File: src/rtl/ram_rd_streamer_if.sv
// ram_rd_streamer_if: control, RAM read port and output beat stream of the streamer
interface ram_rd_streamer_if #(
    parameter int DataWidth  = 8,
    parameter int NumEntries = 512
);
    localparam int AW = $clog2(NumEntries);
    logic                 start_i;
    logic [AW-1:0]        base_addr_i;
    logic [AW:0]          len_i;
    logic                 busy_o;
    logic                 done_o;
    logic                 rd_valid_o;
    logic [AW-1:0]        rd_addr_o;
    logic [DataWidth-1:0] rd_data_i;
    logic                 valid_o;
    logic                 ready_i;
    logic [DataWidth-1:0] data_o;
    logic                 last_o;
    modport master (
        input  start_i, base_addr_i, len_i, rd_data_i, ready_i,
        output busy_o, done_o, rd_valid_o, rd_addr_o, valid_o, data_o, last_o
    );
    modport slave (
        output start_i, base_addr_i, len_i, rd_data_i, ready_i,
        input  busy_o, done_o, rd_valid_o, rd_addr_o, valid_o, data_o, last_o
    );
endinterface

File: src/rtl/ram_rd_streamer.sv
// ram_rd_streamer: streams len RAM words from base_addr out as valid/ready beats; RAM_RD_STREAMER_WRAP_EN wraps the address at the top
module ram_rd_streamer #(
    parameter int DataWidth  = 8,
    parameter int NumEntries = 512
) (
    input logic               clk_i,
    input logic               reset_i,
    ram_rd_streamer_if.master bus
);
    localparam int AW = $clog2(NumEntries);
    typedef enum logic [1:0] {IDLE, RUN, DRAIN} state_e;
    state_e               state_q, state_d;
    logic [AW-1:0]        addr_q, addr_d, next_addr;
    logic [AW:0]          rem_q, rem_d;
    logic                 done_q, done_d;
    logic                 inflight_q, inflight_last_q;
    logic [DataWidth-1:0] buf_data_q [2];
    logic                 buf_last_q [2];
    logic                 rd_ptr_q, wr_ptr_q;
    logic [1:0]           cnt_q;
    logic                 issue, final_rd, out_valid, out_last, push, pop;
    logic [DataWidth-1:0] out_data;
    wire addr_end = addr_q == AW'(NumEntries - 1);
`ifdef RAM_RD_STREAMER_WRAP_EN
    assign next_addr = addr_end ? '0 : addr_q + AW'(1);
    assign final_rd  = rem_q == (AW+1)'(1);
`else
    assign next_addr = addr_q + AW'(1);
    assign final_rd  = rem_q == (AW+1)'(1) || addr_end;
`endif
    // The in-flight read reserves a buffer slot so returning data always has room.
    assign issue     = state_q == RUN && (cnt_q + 2'(inflight_q)) < 2'd2;
    assign out_valid = cnt_q != 2'd0 || inflight_q;
    assign out_data  = cnt_q != 2'd0 ? buf_data_q[rd_ptr_q] : inflight_q ? bus.rd_data_i : '0;
    assign out_last  = cnt_q != 2'd0 ? buf_last_q[rd_ptr_q] : inflight_q && inflight_last_q;
    assign push      = inflight_q && (cnt_q != 2'd0 || !bus.ready_i);
    assign pop       = cnt_q != 2'd0 && bus.ready_i;
    assign bus.busy_o     = state_q != IDLE;
    assign bus.done_o     = done_q;
    assign bus.rd_valid_o = issue;
    assign bus.rd_addr_o  = addr_q;
    assign bus.valid_o    = out_valid;
    assign bus.data_o     = out_data;
    assign bus.last_o     = out_last;
    // State register.
    always_ff @(posedge clk_i) begin
        if (reset_i) state_q <= IDLE;
        else         state_q <= state_d;
    end
    // Next-state, address and remaining-count logic.
    always_comb begin
        state_d = state_q;
        addr_d  = addr_q;
        rem_d   = rem_q;
        done_d  = 1'b0;
        case (state_q)
            IDLE: if (bus.start_i) begin
                if (bus.len_i != '0) begin
                    state_d = RUN;
                    addr_d  = bus.base_addr_i;
                    rem_d   = bus.len_i;
                end else begin
                    done_d = 1'b1;
                end
            end
            RUN: if (issue) begin
                addr_d  = next_addr;
                rem_d   = rem_q - (AW+1)'(1);
                state_d = final_rd ? DRAIN : RUN;
            end
            DRAIN: if (out_valid && bus.ready_i && out_last) begin
                state_d = IDLE;
                done_d  = 1'b1;
            end
            default: state_d = IDLE;
        endcase
    end
    // Datapath: read tracking and the 2-entry fall-through output buffer.
    always_ff @(posedge clk_i) begin
        if (reset_i) begin
            addr_q          <= '0;
            rem_q           <= '0;
            done_q          <= 1'b0;
            inflight_q      <= 1'b0;
            inflight_last_q <= 1'b0;
            buf_data_q[0]   <= '0;
            buf_data_q[1]   <= '0;
            buf_last_q[0]   <= 1'b0;
            buf_last_q[1]   <= 1'b0;
            rd_ptr_q        <= 1'b0;
            wr_ptr_q        <= 1'b0;
            cnt_q           <= 2'd0;
        end else begin
            addr_q          <= addr_d;
            rem_q           <= rem_d;
            done_q          <= done_d;
            inflight_q      <= issue;
            inflight_last_q <= issue && final_rd;
            if (push) begin
                buf_data_q[wr_ptr_q] <= bus.rd_data_i;
                buf_last_q[wr_ptr_q] <= inflight_last_q;
                wr_ptr_q             <= ~wr_ptr_q;
            end
            if (pop) rd_ptr_q <= ~rd_ptr_q;
            cnt_q <= cnt_q + 2'(push) - 2'(pop);
        end
    end
endmodule

File: src/flat_wrapper.sv
// flat-port wrapper written by rule: the top's interface ports become plain ports
module ram_rd_streamer_flat 
#(
    parameter int DataWidth  = 8,
    parameter int NumEntries = 512
)
  (clk_i, reset_i, bus_start_i, bus_base_addr_i, bus_len_i, bus_rd_data_i, bus_ready_i, bus_busy_o, bus_done_o, bus_rd_valid_o, bus_rd_addr_o, bus_valid_o, bus_data_o, bus_last_o);
  ram_rd_streamer_if #(.DataWidth(DataWidth), .NumEntries(NumEntries)) bus_i ();
  input logic clk_i;
  input logic reset_i;
  input wire logic [$bits(bus_i.start_i)-1:0] bus_start_i;
  input wire logic [$bits(bus_i.base_addr_i)-1:0] bus_base_addr_i;
  input wire logic [$bits(bus_i.len_i)-1:0] bus_len_i;
  input wire logic [$bits(bus_i.rd_data_i)-1:0] bus_rd_data_i;
  input wire logic [$bits(bus_i.ready_i)-1:0] bus_ready_i;
  output wire logic [$bits(bus_i.busy_o)-1:0] bus_busy_o;
  output wire logic [$bits(bus_i.done_o)-1:0] bus_done_o;
  output wire logic [$bits(bus_i.rd_valid_o)-1:0] bus_rd_valid_o;
  output wire logic [$bits(bus_i.rd_addr_o)-1:0] bus_rd_addr_o;
  output wire logic [$bits(bus_i.valid_o)-1:0] bus_valid_o;
  output wire logic [$bits(bus_i.data_o)-1:0] bus_data_o;
  output wire logic [$bits(bus_i.last_o)-1:0] bus_last_o;
  assign bus_i.start_i = bus_start_i;
  assign bus_i.base_addr_i = bus_base_addr_i;
  assign bus_i.len_i = bus_len_i;
  assign bus_i.rd_data_i = bus_rd_data_i;
  assign bus_i.ready_i = bus_ready_i;
  assign bus_busy_o = bus_i.busy_o;
  assign bus_done_o = bus_i.done_o;
  assign bus_rd_valid_o = bus_i.rd_valid_o;
  assign bus_rd_addr_o = bus_i.rd_addr_o;
  assign bus_valid_o = bus_i.valid_o;
  assign bus_data_o = bus_i.data_o;
  assign bus_last_o = bus_i.last_o;
  ram_rd_streamer #(.DataWidth(DataWidth), .NumEntries(NumEntries)) u_core (.clk_i(clk_i), .reset_i(reset_i), .bus(bus_i));
endmodule
File: config.mk
export PLATFORM = ihp-sg13g2
export DESIGN_NAME = ram_rd_streamer_flat
export DESIGN_NICKNAME = d
export VERILOG_FILES = /design/src/rtl/ram_rd_streamer_if.sv /design/src/rtl/ram_rd_streamer.sv /design/src/flat_wrapper.sv
export SDC_FILE = /design/constraint.sdc
export NUM_CORES = 1
export LEC_CHECK = 0
export ABC_CLOCK_PERIOD_IN_PS = 1070
export BUFFER_PORTS_ARGS = -buffer_cell sg13g2_buf_2
export CAP_MARGIN = 10
export CORE_UTILIZATION = 50
export CTS_CLUSTER_DIAMETER = 50
export DETAILED_ROUTE_END_ITERATION = 7
export PLACE_DENSITY = 0.73
export SYNTH_ARGS = -nofsm -noshare
export SYNTH_HDL_FRONTEND = slang
export SYNTH_SLANG_ARGS = --single-unit
File: constraint.sdc
create_clock -name clk_i -period 1.07 [get_ports clk_i]
set_input_delay 0.0535 -clock clk_i [delete_from_list [all_inputs] [get_ports clk_i]]
set_output_delay 0.0535 -clock clk_i [all_outputs]
set_load 0.1 [all_outputs]
==> run metrics, run 1 <==
status=complete, but fails checks; violated checks=negative setup slack; Post-Layout Cell Count=between 500 and 600; post-synth top area share=between 40 and 50%; vias in the first global route=slightly below 3000; drt first pass iters=4; area leader, netlist=dfrbpq_1; Sum Neg Setup Slack=-3440 ps; Final Net Count=approximately 560; tap cells=0; n_diodes=0; Buf+Inv Stages, Crit Path=5; Synth warnings=1; Max-slew headroom=between 90% and 100%; Max stage delay on crit path=200 ps; Initial Util=between 50% and 60%; fin. max-slew vios=0; worst hold path class=in -> reg; CTS sink cnt=47; CTS H-tree depth=3; total core area=about 10000 um^2; antenna violations before repair=0; GRT Resource Usage Total=8.62%; critical-path maximum fanout=7; CTS tree=built; Yosys reg bits=47; Die H=137 um; Final Hold Viols=0; CTS buffer count=9; global-route wire length before repair=approximately 18000 um; Netlist cell types=34; Pwr Density=approximately 580 nW/um^2; largest net degree at the start of global routing=9; total power draw=between 0.004 and 0.005 W; WL per Instance=around 21 um; Post-DP HPWL=roughly 8500 um; Detail Route Antenna Nets=0; clk slew on worst S/H paths=~50 ps; Max Buffers Root-to-Sink=2; Vias/cell=5.38; Post-synth top cells=dfrbpq_1 (47), o21ai_1 (43), a21oi_1 (29); Syn Inst Count=between 300 and 400; clock skew=7.21 ps; share of cells above drive strength 1=25.5%; DR vias=roughly 2900; min Tclk post-route=between 1000 and 1500 ps; global route overflow=0; CP arrival=approximately 1300 ps; Max-Cap Viols=0; die span in x=~140 um; Mean Syn Cell Area=15.3 um^2; die area=about 19000 um^2; Syn-to-layout area delta=42.8%; f_max=between 0.8 and 0.9 GHz; Cell Area, Placed=roughly 6500 um^2; ys flop type=dfrbpq_1; clock root buffer=buf_4; worst vdd ir=9.84 mV; Critical Path RT=1170 ps; synthesized area=slightly above 5000 um^2; delay-heaviest family, CP=buffers and inverters; synth top area cells=dfrbpq_1 (45%), o21ai_1 (7.6%), a21oi_1 (5.1%); drt total wl=11300 um; io pins=between 50 and 60; Crit. End Element=register; max-fanout violation count=0; most common cell in the netlist=dfrbpq_1; final setup violation count=between 40 and 50; worst skew pair latency=230 ps; unrepaired setup endpoints after global routing=yes; Post-route DRC=0; cell leakage power=roughly 220 nW; Crit-path slowest cell=dfrbpq_2; FP Rows=26; Crit Path Class=reg -> reg; Slew @ Worst Pin=233 ps; drt initial violations=approximately 160; crit-path cells=buf_8 -> buf_1 -> o21ai_1 -> buf_2 -> nor3_2 -> buf_2 -> buf_8 -> nand2_1 -> o21ai_1; final worst slack=-112 ps; DP Cell Count=about 490; RePlAce Congestion=roughly 0.48; register area share after synthesis=around 45%; fin crit share=110%; CP startpoint kind=register; Port Buffers=52; Final Instance Area=~7400 um^2
layout by cell type, fill, tap and decap left out, types with 2 or more instances in the layout:
cell type,Yosys,layout
nand2b_1,16,14
or2_2,1,2
dfrbpq_1,47,33
xnor2_1,2,2
nor4_1,7,4
o21ai_1,43,43
a21oi_2,0,4
and2_1,12,12
nor3_1,11,10
nor4_2,0,3
buf_4,1,13
inv_1,20,20
nor2_1,12,11
a21o_1,18,18
or2_1,9,8
dlygate4sd3_1,0,7
a221oi_1,9,9
nand2_1,28,28
a21oi_1,29,25
buf_1,11,66
mux2_1,4,3
nand3_1,16,16
nor2b_1,12,12
buf_2,3,60
dfrbpq_2,0,14
buf_8,7,19
buf_16,1,7
nand4_1,2,2
tiehi,1,47
nor3_2,3,4
and3_1,2,2
nand2b_2,0,2
or4_1,3,3
nor2_2,3,4
state kept, by name, indices dropped and copies added (netlist names), named ones only:
signal                  cells
u_core.buf_data_q          16
u_core.buf_last_q           2
u_core.bus.done_o           1
u_core.bus.rd_addr_o        9
u_core.cnt_q                2
u_core.inflight_last_q      1
u_core.inflight_q           1
u_core.rd_ptr_q             1
u_core.rem_q               10
u_core.state_q              2
u_core.wr_ptr_q             1
logic make-up after synthesis:
| kind of cell | Yosys count | share of synthesized area (%) |
|---|---|---|
| compound gates | 100 | 19.8 |
| mux | 4 | 1.41 |
| buf+inv | 44 | 8.69 |
| xor+xnor | 3 | 0.844 |
| flops | 47 | 44.6 |
| simple gates | 139 | 24.5 |
| other cells | 1 | 0.141 |
report_power, final:
part / switching [W] / internal [W]
clock network: 0.000407 / 0.000365
registers: 0.0000553 / 0.00250
logic: 0.000539 / 0.000398
total: 0.00100 / 0.00327
per-layer routing:
metal   vias up  global-route usage [%]  routed length [um]
Metal5        -                       0                   0
Metal4        0                       0                 380
Metal1     1548                       -                   -
Metal2     1263                    23.3                6390
Metal3       62                    12.4                4540
worst paths after layout:
| kind | depth (start not counted) | slack, ps | start | end |
|---|---|---|---|---|
| max reg2reg | 9 | -110 | u_core.cnt_q[1]$_SDFF_PP0_ | u_core.buf_data_q[1][1]$_SDFFCE_PN0P_ |
| min reg2reg | 2 | 300 | u_core.buf_data_q[1][3]$_SDFFCE_PN0P_ | u_core.buf_data_q[1][3]$_SDFFCE_PN0P_ |
| max | 9 | -110 | u_core.cnt_q[1]$_SDFF_PP0_ | u_core.buf_data_q[1][1]$_SDFFCE_PN0P_ |
| min | 3 | 30 | bus_rd_data_i[6] | u_core.buf_data_q[1][6]$_SDFFCE_PN0P_ |
timing repair:
action | 4_1_cts | 5_1_grt
setup buffers | 20 | 8
pin swaps | 21 | 12
setup endpoints to repair | 49 | 53
hold endpoints to repair | 6 | 1
hold buffers | 6 | 1
gates resized for setup | 40 | 19
per-stage QoR:
stage | setup slack, ps | hold slack, ps | utilization (%)
6_report | -112 | 27.4 | 74.0
5_1_grt | -209 | 18.4 | 74.0
4_1_cts | -111 | 0.833 | 72.3
3_5_place_dp | -79.2 | 232 | 65.8
3_3_place_gp | -44.0 | 232 | 65.8
2_1_floorplan | -159 | 149 | -
worst register-to-register path: cells and delay by family, from the launching register on:
family | cells | stage delay (ps)
AOI/OAI and AO/OA | 2 | 130
and+or+nand+nor | 2 | 200
DFF | 1 | 200
buffers and inverters | 5 | 510
cell type report:
class / count / area, um^2
multi-input cells: 246 / 2480
flip-flops and latches: 47 / 2330
clock inverters: 1 / 5.44
fillers: 453 / 2580
tie cells: 47 / 341
clock buffers: 14 / 167
inverters: 21 / 122
repair buffers: 158 / 1930
(Power assumes the default switching activity.)
==> inputs of run 2 (changes only) <==
--- a/config.mk
+++ b/config.mk
@@ -8,10 +8,12 @@
 export ABC_CLOCK_PERIOD_IN_PS = 1070
 export BUFFER_PORTS_ARGS = -buffer_cell sg13g2_buf_2
 export CAP_MARGIN = 10
-export CORE_UTILIZATION = 50
+export CELL_PAD_IN_SITES_DETAIL_PLACEMENT = 0
+export CELL_PAD_IN_SITES_GLOBAL_PLACEMENT = 2
+export CORE_UTILIZATION = 33
 export CTS_CLUSTER_DIAMETER = 50
 export DETAILED_ROUTE_END_ITERATION = 7
-export PLACE_DENSITY = 0.73
+export PLACE_DENSITY = 0.74
 export SYNTH_ARGS = -nofsm -noshare
 export SYNTH_HDL_FRONTEND = slang
 export SYNTH_SLANG_ARGS = --single-unit
==> run metrics, run 2 (synthesis gave the netlist of run 1 again) <==
CP arrival=roughly 1300 ps; CTS H-tree depth=3; violated checks=negative setup slack; FP Rows=32; area of the multi-input gates=around 2500 um^2; Crit. End Element=register; leading cell type in the layout, fill and taps excluded=buf_1; Cell Area, Placed=slightly below 7000 um^2; Max stage delay on crit path=roughly 210 ps; largest net degree at the start of global routing=9; Final Hold Viols=0; drt total wl=11900 um; max reg flops=16; io pins=53; Filler cells=889; critical-path maximum fanout=6; crit-path cells=nand2_2 -> xnor2_1 -> a221oi_1 -> buf_4 -> buf_8 -> mux2_1 -> nor2_2; worst skew pair latency=240 ps; antenna violations before repair=0; Vias/cell=approximately 5.2; final core occ=51.4%; GRT Resource Usage Total=6.33%; drt first pass iters=4; reg2reg setup slack=-100 ps; Syn-to-layout area delta=49.8%; worst reg2reg path depth=7; die span in x=approximately 160 um; Critical Path RT=1180 ps; Slew @ Worst Pin=between 200 and 250 ps; fin. max-slew vios=0; CTS buffer count=9; final worst slack=-99.8 ps; clk slew on worst S/H paths=approximately 50 ps; Final Instance Area=between 7000 and 8000 um^2; clock skew=around 8.5 ps; Hold Slack=around 48 ps; max-fanout violation count=0; Pwr Density=565 nW/um^2; min Tclk post-route=between 1000 and 1500 ps; unrepaired setup endpoints after global routing=yes; n_diodes=0; Initial Util=between 30% and 40%; WL per Instance=22.0 um; Max-Cap Viols=0; DR vias=approximately 2800; Buf+Inv Stages, Crit Path=2; CP startpoint kind=register; delay-heaviest family, CP=buffers and inverters; number of cells on the critical path=7; fin crit share=109%; Post-DP HPWL=between 8000 and 9000 um; RePlAce Congestion=between 0.4 and 0.5; CTS sink cnt=between 40 and 50; total core area=around 15000 um^2; Die H=between 150 and 200 um; Sum Neg Setup Slack=-2760 ps; CTS tree=built; Crit Path Class=reg -> reg; Max-slew headroom=about nine tenths; tap cells=0; commonest cells after routing, fill and taps aside=buf_1 (63), buf_2 (59), tiehi (47), o21ai_1 (43), dfrbpq_1 (33); total power draw=~0.0044 W; worst hold path class=in -> reg; Seq. cell area=2330 um^2; drt initial violations=146; global-route wire length before repair=approximately 19000 um; CP startpoint=u_core.cnt_q[0]$_SDFF_PP0_; Max Buffers Root-to-Sink=2; worst vdd ir=approximately 12 mV; die area=approximately 26000 um^2; Largest Register=u_core.buf_data_q; final setup violation count=47; last element of the critical path=u_core.bus.rd_addr_o[0]$_SDFFE_PP0P_; status=complete, but fails checks; cell leakage power=511 nW; Post-route DRC=0; global route overflow=0; Crit-path slowest cell=dfrbpq_2; Detail Route Antenna Nets=0; vias in the first global route=between 2000 and 3000; clock root buffer=buf_4; r2r startpoint=u_core.cnt_q[0]$_SDFF_PP0_; Final Net Count=~570; worst r2r dst=u_core.bus.rd_addr_o[0]$_SDFFE_PP0P_; share of cells above drive strength 1=slightly below 30%; Port Buffers=52; f_max=0.855 GHz
-- run 2: cell count changes in the layout (fill, tap and decap cells not counted), sizes merged --
| cell | before | now |
|---|---|---|
| dlygate4sd3 | 7 | 9 |
| buf | 165 | 169 |
-- run 2: report_power, final --
part / internal [W] / switching [W]
clock network: 0.000376 / 0.000439
registers: 0.00250 / 0.0000517
logic: 0.000440 / 0.000559
total: 0.00332 / 0.00105
-- run 2: layout make-up --
class                   count  area share, %
multi-input cells         246           33.0
inverters                  21           1.57
tie cells                  47           4.41
flip-flops and latches     47           30.1
clock inverters             1         0.0704
repair buffers            163           28.6
clock buffers              15           2.25
-- run 2: routing by layer --
metal | routed length [um] | vias up | GRT usage [%]
Metal5 | 0 | - | 0
Metal4 | 183 | 0 | 0.124
Metal3 | 5190 | 27 | 9.99
Metal2 | 6510 | 1243 | 15.9
Metal1 | - | 1559 | -
-- run 2: what timing repair did --
| action | in CTS | in global routing |
|---|---|---|
| hold buffers | 9 | 0 |
| endpoints found under the setup margin | 51 | 53 |
| gates resized for setup | 43 | 35 |
| endpoints found under the hold margin | 9 | 0 |
| setup buffers | 23 | 6 |
| pin swaps | 33 | 29 |
-- run 2: worst min-delay path by stage --
stage / startpoint / cells past startpoint / endpoint / slack (ps)
2_1_floorplan: bus_rd_data_i[0] / 2 / u_core.buf_data_q[1][0]$_SDFFCE_PN0P_ / 150
3_3_place_gp: bus_rd_data_i[7] / 3 / u_core.buf_data_q[1][7]$_SDFFCE_PN0P_ / 230
3_5_place_dp: bus_rd_data_i[7] / 3 / u_core.buf_data_q[1][7]$_SDFFCE_PN0P_ / 230
4_1_cts: bus_start_i / 3 / u_core.bus.done_o$_SDFF_PP0_ / 30
5_1_grt: bus_start_i / 3 / u_core.bus.done_o$_SDFF_PP0_ / 30
6_report: bus_start_i / 3 / u_core.bus.done_o$_SDFF_PP0_ / 50
-- run 2: metrics by stage --
stage	setup WS [ps]	cells
after global placement	-83.4	491
after global routing	-181	540
final	-99.8	540
after floorplan	-159	384
after detailed placement	-119	491
after CTS	-96.4	538
-- run 2: tightest hold or removal path: cells and delay by family --
kind / cells / cell delay (ps)
AO/OA/AOI/OAI: 1 / 70
buffers and inverters: 1 / 70
AND/OR/NAND/NOR: 1 / 60
==> inputs of run 3 (changes only) <==
--- a/config.mk
+++ b/config.mk
@@ -5,6 +5,7 @@
 export SDC_FILE = /design/constraint.sdc
 export NUM_CORES = 1
 export LEC_CHECK = 0
+export ABC_AREA = 0
 export ABC_CLOCK_PERIOD_IN_PS = 1070
 export BUFFER_PORTS_ARGS = -buffer_cell sg13g2_buf_2
 export CAP_MARGIN = 10
@@ -14,6 +15,7 @@
 export CTS_CLUSTER_DIAMETER = 50
 export DETAILED_ROUTE_END_ITERATION = 7
 export PLACE_DENSITY = 0.74
+export SETUP_SLACK_MARGIN = 0.5
 export SYNTH_ARGS = -nofsm -noshare
 export SYNTH_HDL_FRONTEND = slang
 export SYNTH_SLANG_ARGS = --single-unit
==> run metrics, run 3 (synthesis gave the netlist of run 1 again) <==
Critical Path RT=approximately 1200 ps; RePlAce Congestion=~0.48; commonest cells after routing, fill and taps aside=buf_1 (67), buf_2 (51), tiehi (47), o21ai_1 (43), dfrbpq_1 (32); max-fanout violation count=0; Hold Crit Depth=3; worst vdd ir=~9.2 mV; die area=between 20000 and 30000 um^2; reg2reg setup slack=-190 ps; Port Buffers=52; Max-Cap Viols=0; worst skew pair latency=between 200 and 250 ps; Sum Neg Setup Slack=-4920 ps; Die H=approximately 160 um; clk slew on worst S/H paths=about 60 ps; CTS H-tree depth=3; drt initial violations=132; n_diodes=0; Pwr Density=about 540 nW/um^2; drt total wl=12300 um; cell leakage power=roughly 480 nW; total core area=approximately 15000 um^2; Final Instance Area=8560 um^2; worst reg2reg path depth=10; final setup violation count=50; Vias/cell=just over 5; max reg flops=16; Filler cells=slightly above 800; fin. max-slew vios=0; io pins=between 50 and 60; final worst slack=-186 ps; f_max=0.796 GHz; worst r2r dst=u_core.bus.rd_addr_o[5]$_SDFFE_PP0P_; Metal2 WL=a little under 7000 um; CP arrival=1370 ps; worst hold path class=in -> reg; vias in the first global route=between 3000 and 4000; tap cells=0; Metal4 Wirelength=between 200 and 300 um; Largest Register=u_core.buf_data_q; unrepaired setup endpoints after global routing=yes; Final Hold Viols=0; Crit. End Element=register; CTS tree=built; Post-route DRC=0; hold_sp=bus_start_i; global route overflow=0; Crit Path Class=reg -> reg; critical-path maximum fanout=8; violated checks=negative setup slack; clock root buffer=buf_4; final core occ=56.9%; GRT Resource Usage Total=around 6.5%; worst slack at placement=-92.9 ps; Cell Area, Placed=a little under 7000 um^2; Max Buffers Root-to-Sink=2; die span in x=~160 um; Syn-to-layout area delta=65.9%; status=complete, but fails checks; Max-slew headroom=90.8%; end of the worst hold path=u_core.bus.done_o$_SDFF_PP0_; min Tclk post-route=approximately 1300 ps; Final Net Count=about 600; Detail Route Antenna Nets=0; fin crit share=117%; CTS sink cnt=47; Initial Util=34.3%; r2r startpoint=u_core.state_q[0]$_SDFFE_PP0P_; antenna violations before repair=0; WL Metal3=5260 um; CTS buffer count=9; clock skew=10.5 ps; CP startpoint kind=register; DR vias=just under 3000; FP Rows=32; Slew @ Worst Pin=230 ps; share of cells above drive strength 1=about 34%; largest net degree at the start of global routing=9; global-route wire length before repair=19200 um; Post-DP HPWL=slightly below 9000 um; drt first pass iters=4; leading cell type in the layout, fill and taps excluded=buf_1; WL per Instance=roughly 22 um
-- run 3: metal layers --
layer   vias up  share of wire (%)  GRT usage (%)
Metal3       32                 43           10.2
Metal5        -                  0              0
Metal2     1270                 55           16.7
Metal4        0                2.1              0
Metal1     1592                  -              -
-- run 3: report_power, final --
| part | switching (W) | internal [W] | total, W |
|---|---|---|---|
| combinational | 0.000588 | 0.000638 | 0.00123 |
| clock | 0.000423 | 0.000365 | 0.000789 |
| sequential | 0.0000694 | 0.00250 | 0.00257 |
-- run 3: how the worst max path moves through the flow --
stage	start	cells past startpoint	endpoint	slack (ps)
after floorplan	u_core.state_q[0]$_SDFFE_PP0P_	8	u_core.bus.rd_addr_o[8]$_SDFFE_PP0P_	-160
after global placement	u_core.inflight_q$_SDFF_PP0_	8	u_core.buf_data_q[1][6]$_SDFFCE_PN0P_	-80
after detailed placement	u_core.inflight_q$_SDFF_PP0_	8	u_core.buf_data_q[1][6]$_SDFFCE_PN0P_	-90
after CTS	u_core.cnt_q[1]$_SDFF_PP0_	7	bus_data_o[7]	-140
after global routing	u_core.state_q[1]$_SDFFE_PP0P_	13	u_core.rem_q[5]$_SDFFE_PP0P_	-270
final	u_core.state_q[0]$_SDFFE_PP0P_	10	u_core.bus.rd_addr_o[5]$_SDFFE_PP0P_	-190
-- run 3: area by class of cell --
| class | count | area (um^2) | area share, % |
|---|---|---|---|
| clock inverters | 1 | 5.44 | 0.0636 |
| inverters | 21 | 129 | 1.50 |
| clock buffers | 14 | 167 | 1.95 |
| flip-flops and latches | 47 | 2330 | 27.2 |
| multi-input cells | 246 | 2610 | 30.5 |
| repair buffers | 182 | 2980 | 34.8 |
| tie cells | 47 | 341 | 3.98 |
-- run 3: stage by stage --
stage | total power, W | hold slack, ps | cells
2_1_floorplan | 0.00316 | 149 | 384
3_3_place_gp | 0.00345 | 235 | 488
3_5_place_dp | 0.00345 | 233 | 488
4_1_cts | 0.00450 | 27.3 | 538
5_1_grt | 0.00477 | 35.8 | 558
6_report | 0.00459 | 52.5 | 558
-- run 3: worst max-delay path, cell delays in order (launching register included) --
cell and delay (ps):
dfrbpq_2 220, buf_1 80, buf_2 90, o21ai_1 80
a221oi_1 140, buf_8 150, buf_16 80, buf_16 70
buf_16 60, nand2b_1 70, a21oi_2 70
-- run 3: what timing repair did --
action | 4_1_cts | 5_1_grt
hold buffers | 8 | 0
setup endpoints to repair | 69 | 69
setup buffers | 27 | 20
gates resized for setup | 87 | 59
hold endpoints to repair | 8 | 0
pin swaps | 22 | 41
cloned | 0 | 0
